`src/rtl/ball_pkg.sv`:
```
`default_nettype none
`timescale 1ns/1ps
// ============================================================================
//  Module   : ball_pkg
//  Purpose  : Shared types and defaults for the ball motion controller.
//  Revision : 1.0  initial release
// ============================================================================
package ball_pkg;

    localparam int C_H_RES_DEF = 640;
    localparam int C_V_RES_DEF = 480;
    localparam int C_COORD_W   = 10;

    typedef logic [C_COORD_W-1:0]      coord_t;
    typedef logic signed [C_COORD_W:0] coord_s_t;

    typedef enum logic [2:0] {
        ST_IDLE   = 3'd0,
        ST_LOAD   = 3'd1,
        ST_CALC   = 3'd2,
        ST_WRITE  = 3'd3,
        ST_COMMIT = 3'd4
    } state_t;

endpackage
`default_nettype wire

```
`src/rtl/ball_axis_step.sv`:
```
`default_nettype none
`timescale 1ns/1ps
// ============================================================================
//  Module   : ball_axis_step
//  Purpose  : Combinational one-axis move with edge clamp and bounce.
//  Revision : 1.0  initial release
// ============================================================================
module ball_axis_step
    import ball_pkg::*;
#(
    parameter int RADIUS = 40
) (
    input  coord_t     pos,
    input  logic       dir,
    input  logic [3:0] speed,
    input  coord_t     limit,
    output coord_t     new_pos,
    output logic       new_dir,
    output logic       bounce
);

    coord_s_t w_next;
    coord_s_t w_hi;
    coord_s_t w_lo;
    coord_s_t w_clamp_hi;

    // dir = 0 moves toward larger coordinates, dir = 1 toward smaller
    always_comb begin
        w_hi       = $signed({1'b0, limit}) - coord_s_t'(RADIUS);
        w_lo       = coord_s_t'(RADIUS);
        w_clamp_hi = w_hi - 11'sd1;
        if (dir) begin
            w_next = $signed({1'b0, pos}) - $signed({7'd0, speed});
        end else begin
            w_next = $signed({1'b0, pos}) + $signed({7'd0, speed});
        end
        new_pos = w_next[9:0];
        new_dir = dir;
        bounce  = 1'b0;
        if (w_next >= w_hi) begin
            new_pos = w_clamp_hi[9:0];
            new_dir = 1'b1;
            bounce  = 1'b1;
        end else if (w_next < w_lo) begin
            new_pos = w_lo[9:0];
            new_dir = 1'b0;
            bounce  = 1'b1;
        end
    end

endmodule
`default_nettype wire

```
`src/rtl/ball_motion_ctrl.sv`:
```
`default_nettype none
`timescale 1ns/1ps
// ============================================================================
//  Module   : ball_motion_ctrl
//  Purpose  : Per-frame sequenced motion update for NUM_BALLS sprites with
//             atomic publication of all positions.
//  Revision : 1.0  initial release
// ============================================================================
module ball_motion_ctrl
    import ball_pkg::*;
#(
    parameter int NUM_BALLS     = 2,
    parameter int H_RES         = C_H_RES_DEF,
    parameter int V_RES         = C_V_RES_DEF,
    parameter int RADIUS        = 40,
    parameter int INIT_X        = 320,
    parameter int INIT_Y        = 200,
    parameter int SPACING       = 100,
    parameter int VS_ACTIVE_LOW = 1
) (
    input  logic                   clk,
    input  logic                   rst_n,
    input  logic                   v_sync,
    input  logic                   run,
    input  logic                   step,
    input  logic [3:0]             speed,
    output logic [10*NUM_BALLS-1:0] ball_x,
    output logic [10*NUM_BALLS-1:0] ball_y,
    output logic                   busy,
    output logic                   frame_done,
    output logic [NUM_BALLS-1:0]   edge_hit,
    output logic                   overrun
);

    localparam int                 c_idx_w   = (NUM_BALLS > 1) ? $clog2(NUM_BALLS) : 1;
    localparam logic [c_idx_w-1:0] c_last    = c_idx_w'(NUM_BALLS - 1);
    localparam coord_t             c_h_lim   = coord_t'(H_RES);
    localparam coord_t             c_v_lim   = coord_t'(V_RES);
    localparam logic               c_vs_idle = (VS_ACTIVE_LOW != 0);

    logic                   r_vs_meta, r_vs_sync, r_vs_prev, r_tick;
    logic                   w_vs_act, w_vs_prev_act;
    state_t                 r_state;
    logic [c_idx_w-1:0]     r_idx;
    coord_t                 r_work_x [NUM_BALLS];
    coord_t                 r_work_y [NUM_BALLS];
    logic [NUM_BALLS-1:0]   r_dir_x, r_dir_y;
    coord_t                 r_cur_x, r_cur_y;
    logic                   r_cur_dx, r_cur_dy;
    logic [3:0]             r_speed;
    coord_t                 r_nx, r_ny;
    logic                   r_ndx, r_ndy, r_bounce;
    logic [NUM_BALLS-1:0]   r_hit_acc;
    logic                   r_step_armed;
    logic [10*NUM_BALLS-1:0] r_ball_x, r_ball_y;
    logic                   r_busy, r_frame_done, r_overrun;
    logic [NUM_BALLS-1:0]   r_edge_hit;

    coord_t                 w_nx, w_ny;
    logic                   w_ndx, w_ndy, w_bx, w_by;
    logic [NUM_BALLS-1:0]   w_hit_now;

    assign w_vs_act      = c_vs_idle ? ~r_vs_sync : r_vs_sync;
    assign w_vs_prev_act = c_vs_idle ? ~r_vs_prev : r_vs_prev;
    assign w_hit_now     = NUM_BALLS'(r_bounce) << r_idx;

    ball_axis_step #(.RADIUS(RADIUS)) u_step_x (
        .pos     (r_cur_x),
        .dir     (r_cur_dx),
        .speed   (r_speed),
        .limit   (c_h_lim),
        .new_pos (w_nx),
        .new_dir (w_ndx),
        .bounce  (w_bx)
    );

    ball_axis_step #(.RADIUS(RADIUS)) u_step_y (
        .pos     (r_cur_y),
        .dir     (r_cur_dy),
        .speed   (r_speed),
        .limit   (c_v_lim),
        .new_pos (w_ny),
        .new_dir (w_ndy),
        .bounce  (w_by)
    );

    always_ff @(posedge clk) begin
        if (!rst_n) begin
            r_vs_meta    <= c_vs_idle;
            r_vs_sync    <= c_vs_idle;
            r_vs_prev    <= c_vs_idle;
            r_tick       <= 1'b0;
            r_state      <= ST_IDLE;
            r_idx        <= '0;
            r_cur_x      <= '0;
            r_cur_y      <= '0;
            r_cur_dx     <= 1'b0;
            r_cur_dy     <= 1'b0;
            r_speed      <= '0;
            r_nx         <= '0;
            r_ny         <= '0;
            r_ndx        <= 1'b0;
            r_ndy        <= 1'b0;
            r_bounce     <= 1'b0;
            r_hit_acc    <= '0;
            r_step_armed <= 1'b0;
            r_busy       <= 1'b0;
            r_frame_done <= 1'b0;
            r_edge_hit   <= '0;
            r_overrun    <= 1'b0;
            for (int i = 0; i < NUM_BALLS; i++) begin
                r_work_x[i]          <= coord_t'(INIT_X + i * SPACING);
                r_work_y[i]          <= coord_t'(INIT_Y);
                r_ball_x[10*i +: 10] <= coord_t'(INIT_X + i * SPACING);
                r_ball_y[10*i +: 10] <= coord_t'(INIT_Y);
                r_dir_x[i]           <= 1'((i % 2) != 0);
                r_dir_y[i]           <= 1'b0;
            end
        end else begin
            r_vs_meta    <= v_sync;
            r_vs_sync    <= r_vs_meta;
            r_vs_prev    <= r_vs_sync;
            r_tick       <= w_vs_act & ~w_vs_prev_act;
            r_frame_done <= 1'b0;
            r_edge_hit   <= '0;

            if (step && !run) begin
                r_step_armed <= 1'b1;
            end
            if (r_tick && (r_state != ST_IDLE)) begin
                r_overrun <= 1'b1;
            end

            case (r_state)
                ST_IDLE: begin
                    if (r_tick && (run || r_step_armed)) begin
                        r_state      <= ST_LOAD;
                        r_idx        <= '0;
                        r_busy       <= 1'b1;
                        r_hit_acc    <= '0;
                        r_step_armed <= 1'b0;
                    end
                end
                ST_LOAD: begin
                    r_cur_x  <= r_work_x[r_idx];
                    r_cur_y  <= r_work_y[r_idx];
                    r_cur_dx <= r_dir_x[r_idx];
                    r_cur_dy <= r_dir_y[r_idx];
                    r_speed  <= speed;
                    r_state  <= ST_CALC;
                end
                ST_CALC: begin
                    r_nx     <= w_nx;
                    r_ny     <= w_ny;
                    r_ndx    <= w_ndx;
                    r_ndy    <= w_ndy;
                    r_bounce <= w_bx | w_by;
                    r_state  <= ST_WRITE;
                end
                ST_WRITE: begin
                    r_work_x[r_idx] <= r_nx;
                    r_work_y[r_idx] <= r_ny;
                    r_dir_x[r_idx]  <= r_ndx;
                    r_dir_y[r_idx]  <= r_ndy;
                    if (r_idx == c_last) begin
                        // Publish on the edge into COMMIT so the pulses and the
                        // new positions appear in the same cycle.
                        for (int j = 0; j < NUM_BALLS - 1; j++) begin
                            r_ball_x[10*j +: 10] <= r_work_x[j];
                            r_ball_y[10*j +: 10] <= r_work_y[j];
                        end
                        r_ball_x[10*(NUM_BALLS-1) +: 10] <= r_nx;
                        r_ball_y[10*(NUM_BALLS-1) +: 10] <= r_ny;
                        r_edge_hit   <= r_hit_acc | w_hit_now;
                        r_frame_done <= 1'b1;
                        r_state      <= ST_COMMIT;
                    end else begin
                        r_hit_acc <= r_hit_acc | w_hit_now;
                        r_idx     <= r_idx + 1'b1;
                        r_state   <= ST_LOAD;
                    end
                end
                ST_COMMIT: begin
                    r_busy  <= 1'b0;
                    r_state <= ST_IDLE;
                end
                default: begin
                    r_busy  <= 1'b0;
                    r_state <= ST_IDLE;
                end
            endcase
        end
    end

    assign ball_x     = r_ball_x;
    assign ball_y     = r_ball_y;
    assign busy       = r_busy;
    assign frame_done = r_frame_done;
    assign edge_hit   = r_edge_hit;
    assign overrun    = r_overrun;

endmodule
`default_nettype wire

```
`config.mk`:
```
export PLATFORM = asap7
export DESIGN_NAME = ball_motion_ctrl
export DESIGN_NICKNAME = d
export VERILOG_FILES = /design/src/rtl/ball_pkg.sv /design/src/rtl/ball_axis_step.sv /design/src/rtl/ball_motion_ctrl.sv
export SDC_FILE = /design/constraint.sdc
export NUM_CORES = 1
export LEC_CHECK = 0
export BUFFER_PORTS_ARGS = -buffer_cell BUFx2_ASAP7_75t_R
export CAP_MARGIN = 30
export CORE_ASPECT_RATIO = 1.1
export CORE_UTILIZATION = 50
export CORNER = TC
export CTS_CLUSTER_DIAMETER = 30
export DETAILED_ROUTE_END_ITERATION = 12
export GPL_ROUTABILITY_DRIVEN = 0
export PLACE_DENSITY_LB_ADDON = 0.05
export SLEW_MARGIN = 20
export SYNTH_ARGS = -nofsm -noshare
export SYNTH_HDL_FRONTEND = slang
export SYNTH_SLANG_ARGS = --single-unit
export TNS_END_PERCENT = 50
```
`constraint.sdc`:
```
# times in ps, capacitances in fF
create_clock -name clk -period 660 [get_ports clk]
set_clock_uncertainty 15 [all_clocks]
set_input_delay 165 -clock clk [delete_from_list [all_inputs] [get_ports clk]]
set_output_delay 165 -clock clk [all_outputs]
set_load 2 [all_outputs]
```
==> results of run 1 <==
==> worst reg2reg max path, stage delays in order, from the launching register on <==
cell and delay, ps:
DFFHQNx1 85, INVx1 47, NAND2x1 27, XNOR2x2 43, FAx1 48, AO211x2 46, AND4x1 32, AO21x1 27
AO32x1 26, AO32x1 38, OR2x2 30, AO32x1 35, NOR3x1 23, OR4x1 38, OA211x2 35
==> kinds of logic after synthesis <==
kind of cell	count (synthesis)	share of synthesized area (%)
adder cells (fa/ha/maj)	6	0.886
other	1	0.0415
flip-flops	143	39.6
AO/OA/AOI/OAI	225	24.4
buffers and inverters	148	7.91
XOR/XNOR	28	4.26
AND/OR/NAND/NOR	264	22.9
==> how the worst min path moves through the flow <==
stage | start | to | slack, ps | cells after the start
final | r_vs_meta | r_vs_sync | 32 | 1
after global routing | r_vs_meta | r_vs_sync | 34 | 1
after CTS | r_vs_meta | r_vs_sync | 33 | 1
after detailed placement | r_vs_meta | r_vs_sync | 32 | 1
after global placement | r_vs_meta | r_vs_sync | 31 | 1
after floorplan | r_vs_meta | r_vs_sync | 31 | 1
==> per-layer routing <==
| layer | GRT usage [%] | part of all wire, % | vias up |
|---|---|---|---|
| M7 | 0 | 0 | - |
| M6 | 0 | 0 | 0 |
| M5 | 2.09 | 1.9 | 0 |
| M4 | 2.54 | 6.8 | 46 |
| M3 | 16.6 | 45 | 341 |
| M2 | 24.7 | 46 | 3913 |
| M1 | - | - | 2785 |
==> layout make-up <==
| class | count | area [um^2] | area share, % |
|---|---|---|---|
| Tap cell | 112 | 3.27 | 2.81 |
| Clock inverter | 10 | 2.00 | 1.72 |
| Inverter | 91 | 3.98 | 3.43 |
| Clock buffer | 22 | 5.19 | 4.47 |
| Sequential cell | 143 | 41.7 | 35.9 |
| Tie cell | 2 | 0.0875 | 0.0754 |
| Multi-Input combinational cell | 523 | 55.2 | 47.6 |
| Timing Repair Buffer | 58 | 4.56 | 3.93 |
==> sequential cells by signal (all words and copies together), names as in the netlist, 9 cells and up <==
signal,cells
r_ny,9
r_cur_x,10
r_nx,10
ball_x,20
r_work_y,18
ball_y,18
r_cur_y,9
r_work_x,20
==> power groups by stage <==
stage	Combinational, mW	Clock (mW)	Sequential (mW)
2_1_floorplan	0.117	0	0.275
3_5_place_dp	0.125	0	0.278
3_3_place_gp	0.124	0	0.278
5_1_grt	0.132	0.309	0.269
4_1_cts	0.126	0.301	0.270
6_report	0.126	0.298	0.270
==> per-stage QoR <==
stage / hold WS [ps] / instance area, um^2 / std cells / total power, mW
3_3_place_gp: 31.4 / 109 / 927 / 0.402
5_1_grt: 33.6 / 116 / 961 / 0.710
3_5_place_dp: 32.4 / 109 / 929 / 0.403
4_1_cts: 32.6 / 116 / 961 / 0.696
6_report: 32.3 / 116 / 961 / 0.694
2_1_floorplan: 30.7 / 105 / 816 / 0.392
==> layout by cell type, fill, tap and decap left out, types with 23 or more instances in the layout <==
master      n
AND3x1     27
AO21x1     79
NOR2x1     46
AND2x2     25
XNOR2x2    23
AOI21x1    29
OR3x1      24
BUFx2      52
NAND2x1   101
OA211x2    64
INVx1      91
DFFHQNx1  142
==> key figures, run 1 <==
Status
  – Status: finished clean

Setup path
  – R2R Path End: r_ny[3]
  – Crit Path Class: flip-flop to flip-flop
  – Worst path cell trace: INVx1, NAND2x1, XNOR2x2, FAx1, AO211x2, AND4x1, AO21x1, AO32x1, AO32x1, OR2x2, AO32x1, NOR3x1, OR4x1, OA211x2
  – Reg2Reg Setup Slack: 57 ps
  – Worst R2R Start: r_speed[0]
  – Worst Setup Start Kind: flip-flop
  – Worst R2R Path Depth: 14
  – Max stage delay on crit path: 85 ps
  – Required time of the critical path: 721 ps
  – Critical path fanouts, max: 8
  – Setup crit end kind: flip-flop
  – Critical-path top delay cell: DFFHQNx1
  – Crit path launch: r_speed[0]
  – CP top delay family: compound AO/OA/AOI/OAI gates
  – CP arrival: 663 ps
  – Critical path depth: 14
  – Critical Path End: r_ny[3]
  – CP most frequent cell: AO32x1
  – CP bufs+invs: 1

Place
  – DP Wirelength: 1400 um
  – Worst slack, placed: 69.5 ps
  – Port-buffer cells: 51

STA
  – Post-route setup slack: 57.5 ps
  – RSZ-0062 raised after global routing: no
  – Worst-Margin Slew: 205 ps
  – Final setup fails: 0
  – Crit share post-route: 91.3%
  – Tmin final: 603 ps
  – Final hold violation count: 0
  – Max Transition Viols Final: 0
  – Fmax: 1660 MHz
  – Max-Slew Margin vs Limit: 36.1%
  – Final setup TNS: 0 ps

Drt
  – Routed WL: 2060 um
  – Final ANT Viol Nets: 0
  – WL per Instance: 2.14 um
  – DR vias: 7,085
  – First drt pass iteration count: 6
  – Initial DRC count: 192
  – DRC: 0
  – M2 wire length: 955 um
  – Drt via density: 7.37
  – M3 WL: 923 um
  – M4 wire length: 140 um

Cells and area
  – Syn-to-layout area delta: 10.2%
  – Core Util, Final: 55.7%
  – Proportion of layout cells with a drive suffix above 1: 29.7%
  – Filler instances: 1,117
  – Nets@finish: 847
  – Antenna Cells: 0

GRT
  – First-pass GRT wire length: 3270 um
  – Number of global-route vias before repair: 6,384
  – Total GRT Usage: 9.31%
  – Largest net degree at the start of global routing: 99
  – GRT Residual Overflow: 0

Synthesis
  – Syn. warnings: 1
  – Most common cell in the netlist: DFFHQNx1
  – Top post-synthesis cells by count: DFFHQNx1 (143), NAND2x1 (101), INVx1 (91)
  – Syn avg cell area: 0.129 um^2
  – Seq cells post-synth: 143
  – Post-Syn Instances: 815
  – Biggest area consumer among synthesized cells: DFFHQNx1
  – Dominant synthesized flop cell: DFFHQNx1
  – Async SR Flop Fraction: 0%
  – Post-synthesis sequential area ratio: 39.6%
  – Dominant cells by area after synthesis: DFFHQNx1 (40%), NAND2x1 (8.4%), OA211x2 (7.1%), AO21x1 (6.6%), NOR2x1 (3.8%)
  – Post-Synthesis Cell Area: 105 um^2
  – Distinct cells, synth: 37
  – Synth top area share: 39.6%

Die
  – Row count: 56
  – Full die area: 273 um^2
  – Die H: 17.2 um
  – Core footprint: 208 um^2
  – Starting density of the core: 50.6%
  – Die Wd: 15.8 um
  – Boundary Pins: 54

Clock tree
  – TritonCTS Buffers: 17
  – Hold-fix buffers, CTS: 0
  – Root buf cell: BUFx4
  – Post-cts sizing count: 0
  – Clock latency on the worst-skew pair: 86 ps
  – CTS tree: built
  – Clock-pin slew on the worst setup and hold paths: 19 ps
  – H-tree levels: 4
  – CTS Sinks: 143
  – Post-CTS Setup Bufs: 0
  – Clk buf depth: 2

Power
  – Clk pwr share: 43.0%
  – Comb power frac: 18.2%
  – Worst vdd ir: 2.32 mV
  – Int Power: 0.500 mW
  – NetSw: 0.194 mW
  – Sequential share of power: 38.8%
  – Pleak: 113 nW
  – Pwr Density: 5980 nW/um^2
  – Net Sw Frac: 27.9%

Worst hold path
  – HP Class: flip-flop to flip-flop

Flow run
  – Max-Cap Viols: 0
Power figures use the tool's default switching activity.
==> run 2, diff against run 1 <==
- ABC_AREA: default -> 1
==> run 2 against run 1 <==
Worst setup slack better by 67 ps. Fmax rose by 13%. Critical path depth down 1. Cell area is 4.7% higher. Cell count rose by 7.2%. Highest routed layer unchanged. First-iteration DRC count fell by 36%. Critical path type unchanged. Worst hold slack worse by 5.8 ps. Clock power is 5% higher. Core utilization grew 0.28 points. Die area is 3.7% higher.
==> key figures, run 2 <==
Drt
  – WL per Instance: 2.01 um (-6.1%)
  – First drt pass iteration count: 4 (-2)
  – M3 WL: 968 um (+4.9%)
  – DR vias: 7,092 (+0.099%)
  – Initial DRC count: 123 (-36%)
  – Routed WL: 2070 um (+0.63%)
  – DRC: 0 (unchanged)
  – Final ANT Viol Nets: 0 (unchanged)
  – M2 wire length: 934 um (-2.2%)
  – M4 wire length: 133 um (-5.0%)
  – Drt via density: 6.89 (-6.6%)

Status
  – Status: finished clean

Synthesis
  – Syn. warnings: 1 (unchanged)
  – Dominant synthesized flop cell: DFFHQNx1
  – Most common cell in the netlist: INVx1
  – Largest family of logic cells by synthesized area: compound AO/OA/AOI/OAI gates
  – Adder-Cell Fraction of Synth Area: 0.372% (-0.51 points)
  – Post-Synthesis Cell Area: 110 um^2 (+4.3%)
  – Async SR Flop Fraction: 0% (unchanged)
  – Compound-gate portion of the synthesized area: 30.0% (+5.6 points)
  – Simple logic cell fraction of the synthesized area: 17.2% (-5.7 points)
  – Distinct cells, synth: 37 (unchanged)
  – Post-Syn Instances: 869 (+6.6%)
  – Synth top area share: 38.0% (-1.6 points)
  – Seq cells post-synth: 143 (unchanged)
  – Top post-synthesis cells by count: INVx1 (166), DFFHQNx1 (143), NAND2x1 (91)
  – Post-synthesis sequential area ratio: 38.0% (-1.6 points)
  – Biggest area consumer among synthesized cells: DFFHQNx1
  – Syn avg cell area: 0.126 um^2 (-2.2%)
  – Dominant cells by area after synthesis: DFFHQNx1 (38%), AOI21x1 (7.3%), NAND2x1 (7.3%), INVx1 (6.6%), AO22x1 (4.9%)
  – XOR/XNOR Fraction of Synth Area: 4.24% (-0.028 points)

Clock tree
  – CTS tree: built
  – Clock-pin slew on the worst setup and hold paths: 17 ps (-2 ps)
  – TritonCTS Buffers: 17 (unchanged)
  – Clock latency on the worst-skew pair: 89 ps (+3 ps)
  – CTS Sinks: 143 (unchanged)
  – Clk buf depth: 2 (unchanged)
  – Post-CTS Setup Bufs: 0 (unchanged)
  – Post-cts sizing count: 0 (unchanged)
  – Root buf cell: BUFx4
  – H-tree levels: 4 (unchanged)
  – Hold-fix buffers, CTS: 0 (unchanged)

Place
  – Port-buffer cells: 51 (unchanged)
  – DP Wirelength: 1560 um (+11%)
  – Dpl cells: 999 (+7.5%)

Setup path
  – Critical path fanouts, max: 13 (+5)
  – CP arrival: 586 ps (-77 ps)
  – Setup crit end kind: flip-flop
  – Worst Setup Start Kind: flip-flop
  – Crit Path Class: flip-flop to flip-flop
  – Required time of the critical path: 711 ps (-10 ps)

STA
  – Max-Slew Margin vs Limit: 27.7% (-8.4 points)
  – Final hold violation count: 0 (unchanged)
  – Max Transition Viols Final: 0 (unchanged)
  – Final setup TNS: 0 ps (unchanged)
  – RSZ-0062 raised after global routing: no
  – Crit share post-route: 81.1% (-10 points)
  – Worst-Margin Slew: 231 ps (+26.8 ps)
  – Fmax: 1870 MHz (+13%)
  – Tmin final: 535 ps (-67.3 ps)
  – Final setup fails: 0 (unchanged)
  – Worst Hold Slack: 26.5 ps (-5.80 ps)

Power
  – Worst vdd ir: 2.71 mV (+17%)
  – Pwr Density: 9390 nW/um^2 (+57%)
  – Pleak: 109 nW (-3.9%)
  – Total power: 1.14 mW (+64%)

GRT
  – Busiest grt layer: M2
  – Total GRT Usage: 9.14% (-0.17 points)
  – M2 Usage GRT: 22.5% (-2.2 points)
  – First-pass GRT wire length: 3330 um (+2.0%)
  – Number of global-route vias before repair: 6,653 (+4.2%)
  – M3 Usage GRT: 17.9% (+1.3 points)
  – M4 GRT Util: 2.24% (-0.31 points)
  – Largest net degree at the start of global routing: 39 (-61%)
  – GRT Residual Overflow: 0 (unchanged)

Cells and area
  – Most common cell after layout, fill and taps aside: INVx1
  – Area of the multi-input gates: 56.9 um^2 (+3.0%)
  – Filler instances: 1,125 (+0.72%)
  – Proportion of layout cells with a drive suffix above 1: 21.8% (-7.8 points)
  – Antenna Cells: 0 (unchanged)
  – Finished Layout Cells: 1,030 (+7.2%)
  – Most frequent cells in the layout: INVx1 (166), DFFHQNx1 (143), NAND2x1 (91), AOI21x1 (69), NOR2x1 (55)
  – Syn-to-layout area delta: 10.7%
  – Sequential cell area: 41.7 um^2 (about the same)
  – Nets@finish: 915 (+8.0%)

Die
  – Starting density of the core: 50.6% (about the same)
  – Die Wd: 16.1 um (+1.8%)
  – Row count: 57 (+1.8%)
  – Full die area: 283 um^2 (+3.7%)
  – Boundary Pins: 54 (unchanged)
  – Die H: 17.5 um (+1.9%)
  – Core footprint: 217 um^2 (+4.2%)

Worst hold path
  – HP Class: flip-flop to flip-flop

Flow run
  – Max-Cap Viols: 0 (unchanged)
-- run 2: changes by cell type in the layout (fill, tap and decap cells not counted), sizes merged, moves of 38 or more --
cell / delta
INV: +77
OA211: -39
OAI21: +38
AOI21: +40
AO22: +40
AO21: -42
-- run 2: worst paths after layout --
path | from | end | depth (start not counted) | slack, ps
setup / recovery | r_speed[0] | r_ny[3] | 13 | 125
hold / removal | r_vs_meta | r_vs_sync | 1 | 27
setup reg to reg | r_speed[0] | r_ny[3] | 13 | 125
hold reg to reg | r_vs_meta | r_vs_sync | 1 | 27
-- run 2: layer usage --
layer,part of all wire (%),vias up
M5,1.6,0
M4,6.4,37
M1,-,2889
M6,0,0
M7,0,-
M2,45,3903
M3,47,263
-- run 2: cell families after synthesis --
group           Yosys count
compound gates          283
other cells               1
xor+xnor                 29
fa+ha+maj                 2
simple gates            199
buf+inv                 212
flops                   143
-- run 2: area by class of cell --
cell class / instances / area share [%]
clock buffer: 22 / 4.57
clock inverter: 9 / 1.76
inverter: 170 / 6.22
multi-input combinational: 513 / 46.8
sequential: 143 / 34.3
tap: 114 / 2.74
tie: 2 / 0.0720
timing repair buffer: 57 / 3.49
-- run 2: metrics by stage --
stage,worst slack (ps),utilization (%),area [um^2]
after global routing,104,56.0,122
after detailed placement,132,52.5,114
final,125,56.0,122
after floorplan,215,-,110
after CTS,127,56.0,122
after global placement,147,52.5,114
-- run 2: critical path: stages, from the launching register on --
cell	delay, ps
DFFHQNx1	97
NAND3x2	43
OAI21x1	52
XOR2x2	65
INVx1	25
OAI21x1	20
AOI21x1	16
OAI21x1	25
NOR2x1	18
AOI21x1	22
OAI21x1	22
AOI21x1	45
OAI21x1	26
AOI21x1	15
-- run 2: where the power goes --
group          internal (mW)  switching (mW)
Combinational          0.197           0.336
Sequential             0.280          0.0171
Clock                  0.192           0.120
Total                  0.668           0.473
==> run 3, diff against run 2 <==
- clock period: 660 -> 550 ps (I/O delays scaled with it)
==> run 3 against run 2 <==
Routed wire length rose by 0.53%. Critical path depth rose by 2. First-iteration DRC count rose by 28%. Total power rose by 16%. Combinational power rose by 21%. Die area did not move. Global-route usage rose by 0.096 points. Clock power rose by 4%. Worst setup slack got worse by 76 ps. Fmax rose by 6.8%. Via count rose by 0.56%.
==> key figures, run 3 (synthesized netlist as in run 2, its figures left out) <==
Status
  – Status: finished clean

Clock tree
  – H-tree levels: 4 (unchanged)
  – Root buf cell: BUFx4
  – Post-cts sizing count: 0 (unchanged)
  – Post-CTS Setup Bufs: 0 (unchanged)
  – CTS Sinks: 143 (unchanged)
  – Hold-fix buffers, CTS: 0 (unchanged)
  – Clock-pin slew on the worst setup and hold paths: 18 ps (about the same)
  – Clk buf depth: 2 (unchanged)
  – TritonCTS Buffers: 17 (unchanged)
  – CTS tree: built
  – Clock latency on the worst-skew pair: 86 ps (-4 ps)

Drt
  – DRC: 0 (unchanged)
  – First drt pass iteration count: 3 (-1)
  – M4 wire length: 141 um (+6.0%)
  – DR vias: 7,132 (+0.56%)
  – WL per Instance: 2.01 um (about the same)
  – M3 WL: 979 um (+1.1%)
  – Initial DRC count: 158 (+28%)
  – Routed WL: 2080 um (+0.53%)
  – M2 wire length: 928 um (-0.64%)
  – Drt via density: 6.88 (about the same)
  – Final ANT Viol Nets: 0 (unchanged)

Setup path
  – R2R Path End: r_ny[3]
  – CP most frequent cell: AOI21x1
  – Worst R2R Start: r_speed[1]
  – Worst path cell trace: INVx1, NOR2x1, AOI21x1, INVx1, FAx1, INVx1, OAI21x1, AOI21x1, AOI21x1, XNOR2x2, OAI21x1, OAI21x1, AOI21x1, OAI21x1, AOI21x1
  – Critical-path top delay cell: DFFHQNx1
  – CP top delay family: compound AO/OA/AOI/OAI gates
  – Critical path fanouts, max: 7 (-6)
  – Setup crit end kind: flip-flop
  – Worst R2R Path Depth: 15 (+2)
  – Worst Setup Start Kind: flip-flop
  – CP bufs+invs: 3 (+2)
  – Reg2Reg Setup Slack: 49 ps (-76 ps)
  – Required time of the critical path: 602 ps (-109 ps)
  – Max stage delay on crit path: 87 ps (-9 ps)
  – Crit Path Class: flip-flop to flip-flop
  – CP arrival: 553 ps (-34 ps)

GRT
  – GRT Residual Overflow: 0 (unchanged)
  – Largest net degree at the start of global routing: 38 (-2.6%)
  – Total GRT Usage: 9.24% (+0.096 points)
  – First-pass GRT wire length: 3370 um (+1.3%)
  – Number of global-route vias before repair: 6,662 (+0.14%)

Power
  – Comb power frac: 48.7% (+2.0 points)
  – Pwr Density: 10,900 nW/um^2 (+16%)
  – NetSw: 0.577 mW (+22%)
  – Net Sw Frac: 43.6% (+2.2 points)
  – Worst vdd ir: 3.51 mV (+29%)
  – Total power: 1.32 mW (+16%)
  – Sequential share of power: 26.8% (+0.8 points)
  – Int Power: 0.745 mW (+12%)
  – Clk pwr share: 24.5% (-2.8 points)
  – Pleak: 108 nW (-0.84%)

Die
  – Die Wd: 16.1 um (unchanged)
  – Core footprint: 217 um^2 (unchanged)
  – Full die area: 283 um^2 (unchanged)
  – Starting density of the core: 50.6% (unchanged)
  – Boundary Pins: 54 (unchanged)
  – Die H: 17.5 um (unchanged)
  – Row count: 57 (unchanged)

STA
  – Worst-Margin Slew: 202 ps (-29.4 ps)
  – Crit share post-route: 91.1% (+10 points)
  – Max-Slew Margin vs Limit: 36.9% (+9.2 points)
  – Final setup fails: 0 (unchanged)
  – Max Transition Viols Final: 0 (unchanged)
  – RSZ-0062 raised after global routing: no
  – Tmin final: 501 ps (-34.3 ps)
  – Final setup TNS: 0 ps (unchanged)
  – Final hold violation count: 0 (unchanged)
  – Fmax: 2000 MHz (+6.8%)

Cells and area
  – Finished Layout Cells: 1,036 (+0.58%)
  – Core Util, Final: 56.1% (about the same)
  – Filler instances: 1,160 (+3.1%)
  – Proportion of layout cells with a drive suffix above 1: 22.3% (+0.51 points)
  – Nets@finish: 920 (+0.55%)
  – Final instance area: 122 um^2 (about the same)
  – Syn-to-layout area delta: 10.8% (about the same)
  – Most common cell after layout, fill and taps aside: INVx1
  – Most frequent cells in the layout: INVx1 (166), DFFHQNx1 (143), NAND2x1 (91), AOI21x1 (69), NOR2x1 (55)
  – Antenna Cells: 0 (unchanged)

Worst hold path
  – Endpoint, Worst Hold: r_work_x[1][3]
  – Hold path cells: 1 (unchanged)
  – Hold Crit Start: r_nx[3]
  – HP Class: flip-flop to flip-flop

Place
  – Area post-placement: 114 um^2 (+0.44%)
  – Dpl cells: 1,004 (+0.50%)
  – Port-buffer cells: 51 (unchanged)
  – DP Wirelength: 1570 um (+0.22%)

Flow run
  – Max-Cap Viols: 0 (unchanged)
## run 3: changes by cell type in the layout (fill, tap and decap cells not counted)
cell / change
BUFx24: -4
BUFx3: +4
CKINVDCx6p67: +4
CKINVDCx5p33: -2
INVx5: +2
BUFx10: +1
BUFx6f: +1
CKINVDCx8: +1
INVx8: -1
## run 3: worst max-delay path by stage
stage | slack (ps) | depth (start not counted) | startpoint | to
after floorplan | 105 | 15 | r_speed[0] | r_ny[3]
after global placement | 65 | 15 | r_speed[1] | r_ny[3]
after detailed placement | 53 | 15 | r_speed[1] | r_ny[3]
after CTS | 48 | 15 | r_speed[1] | r_ny[3]
after global routing | 31 | 15 | r_speed[1] | r_ny[3]
final | 49 | 15 | r_speed[1] | r_ny[3]
## run 3: layout make-up
type | count | area (um^2) | area share (%)
multi-input cells | 513 | 56.9 | 46.8
inverters | 170 | 7.55 | 6.21
flip-flops and latches | 143 | 41.7 | 34.3
tie cells | 2 | 0.0875 | 0.0719
well taps | 114 | 3.32 | 2.73
repair buffers | 62 | 4.74 | 3.90
clock inverters | 13 | 3.28 | 2.70
clock buffers | 19 | 4.01 | 3.30
## run 3: layer usage
| metal | vias up | global-route usage (%) | part of all wire, % |
|---|---|---|---|
| M5 | 0 | 1.89 | 1.6 |
| M1 | 2900 | - | - |
| M7 | - | 0 | 0 |
| M2 | 3934 | 23.3 | 45 |
| M3 | 258 | 17.8 | 47 |
| M6 | 0 | 0 | 0 |
| M4 | 40 | 2.06 | 6.8 |
## run 3: per-stage QoR
| stage | hold slack [ps] | setup WS (ps) |
|---|---|---|
| 6_report | 30.8 | 49.0 |
| 5_1_grt | 30.9 | 31.4 |
| 4_1_cts | 31.5 | 47.7 |
| 3_5_place_dp | 31.8 | 53.5 |
| 3_3_place_gp | 31.4 | 65.2 |
| 2_1_floorplan | 30.7 | 105 |
## run 3: power by group through the flow
stage | registers [mW] | logic [mW] | clock network, mW
finish | 0.354 | 0.644 | 0.324
global placement | 0.365 | 0.640 | 0
floorplan | 0.360 | 0.599 | 0
CTS | 0.354 | 0.648 | 0.327
detailed placement | 0.365 | 0.647 | 0
global route | 0.355 | 0.679 | 0.336
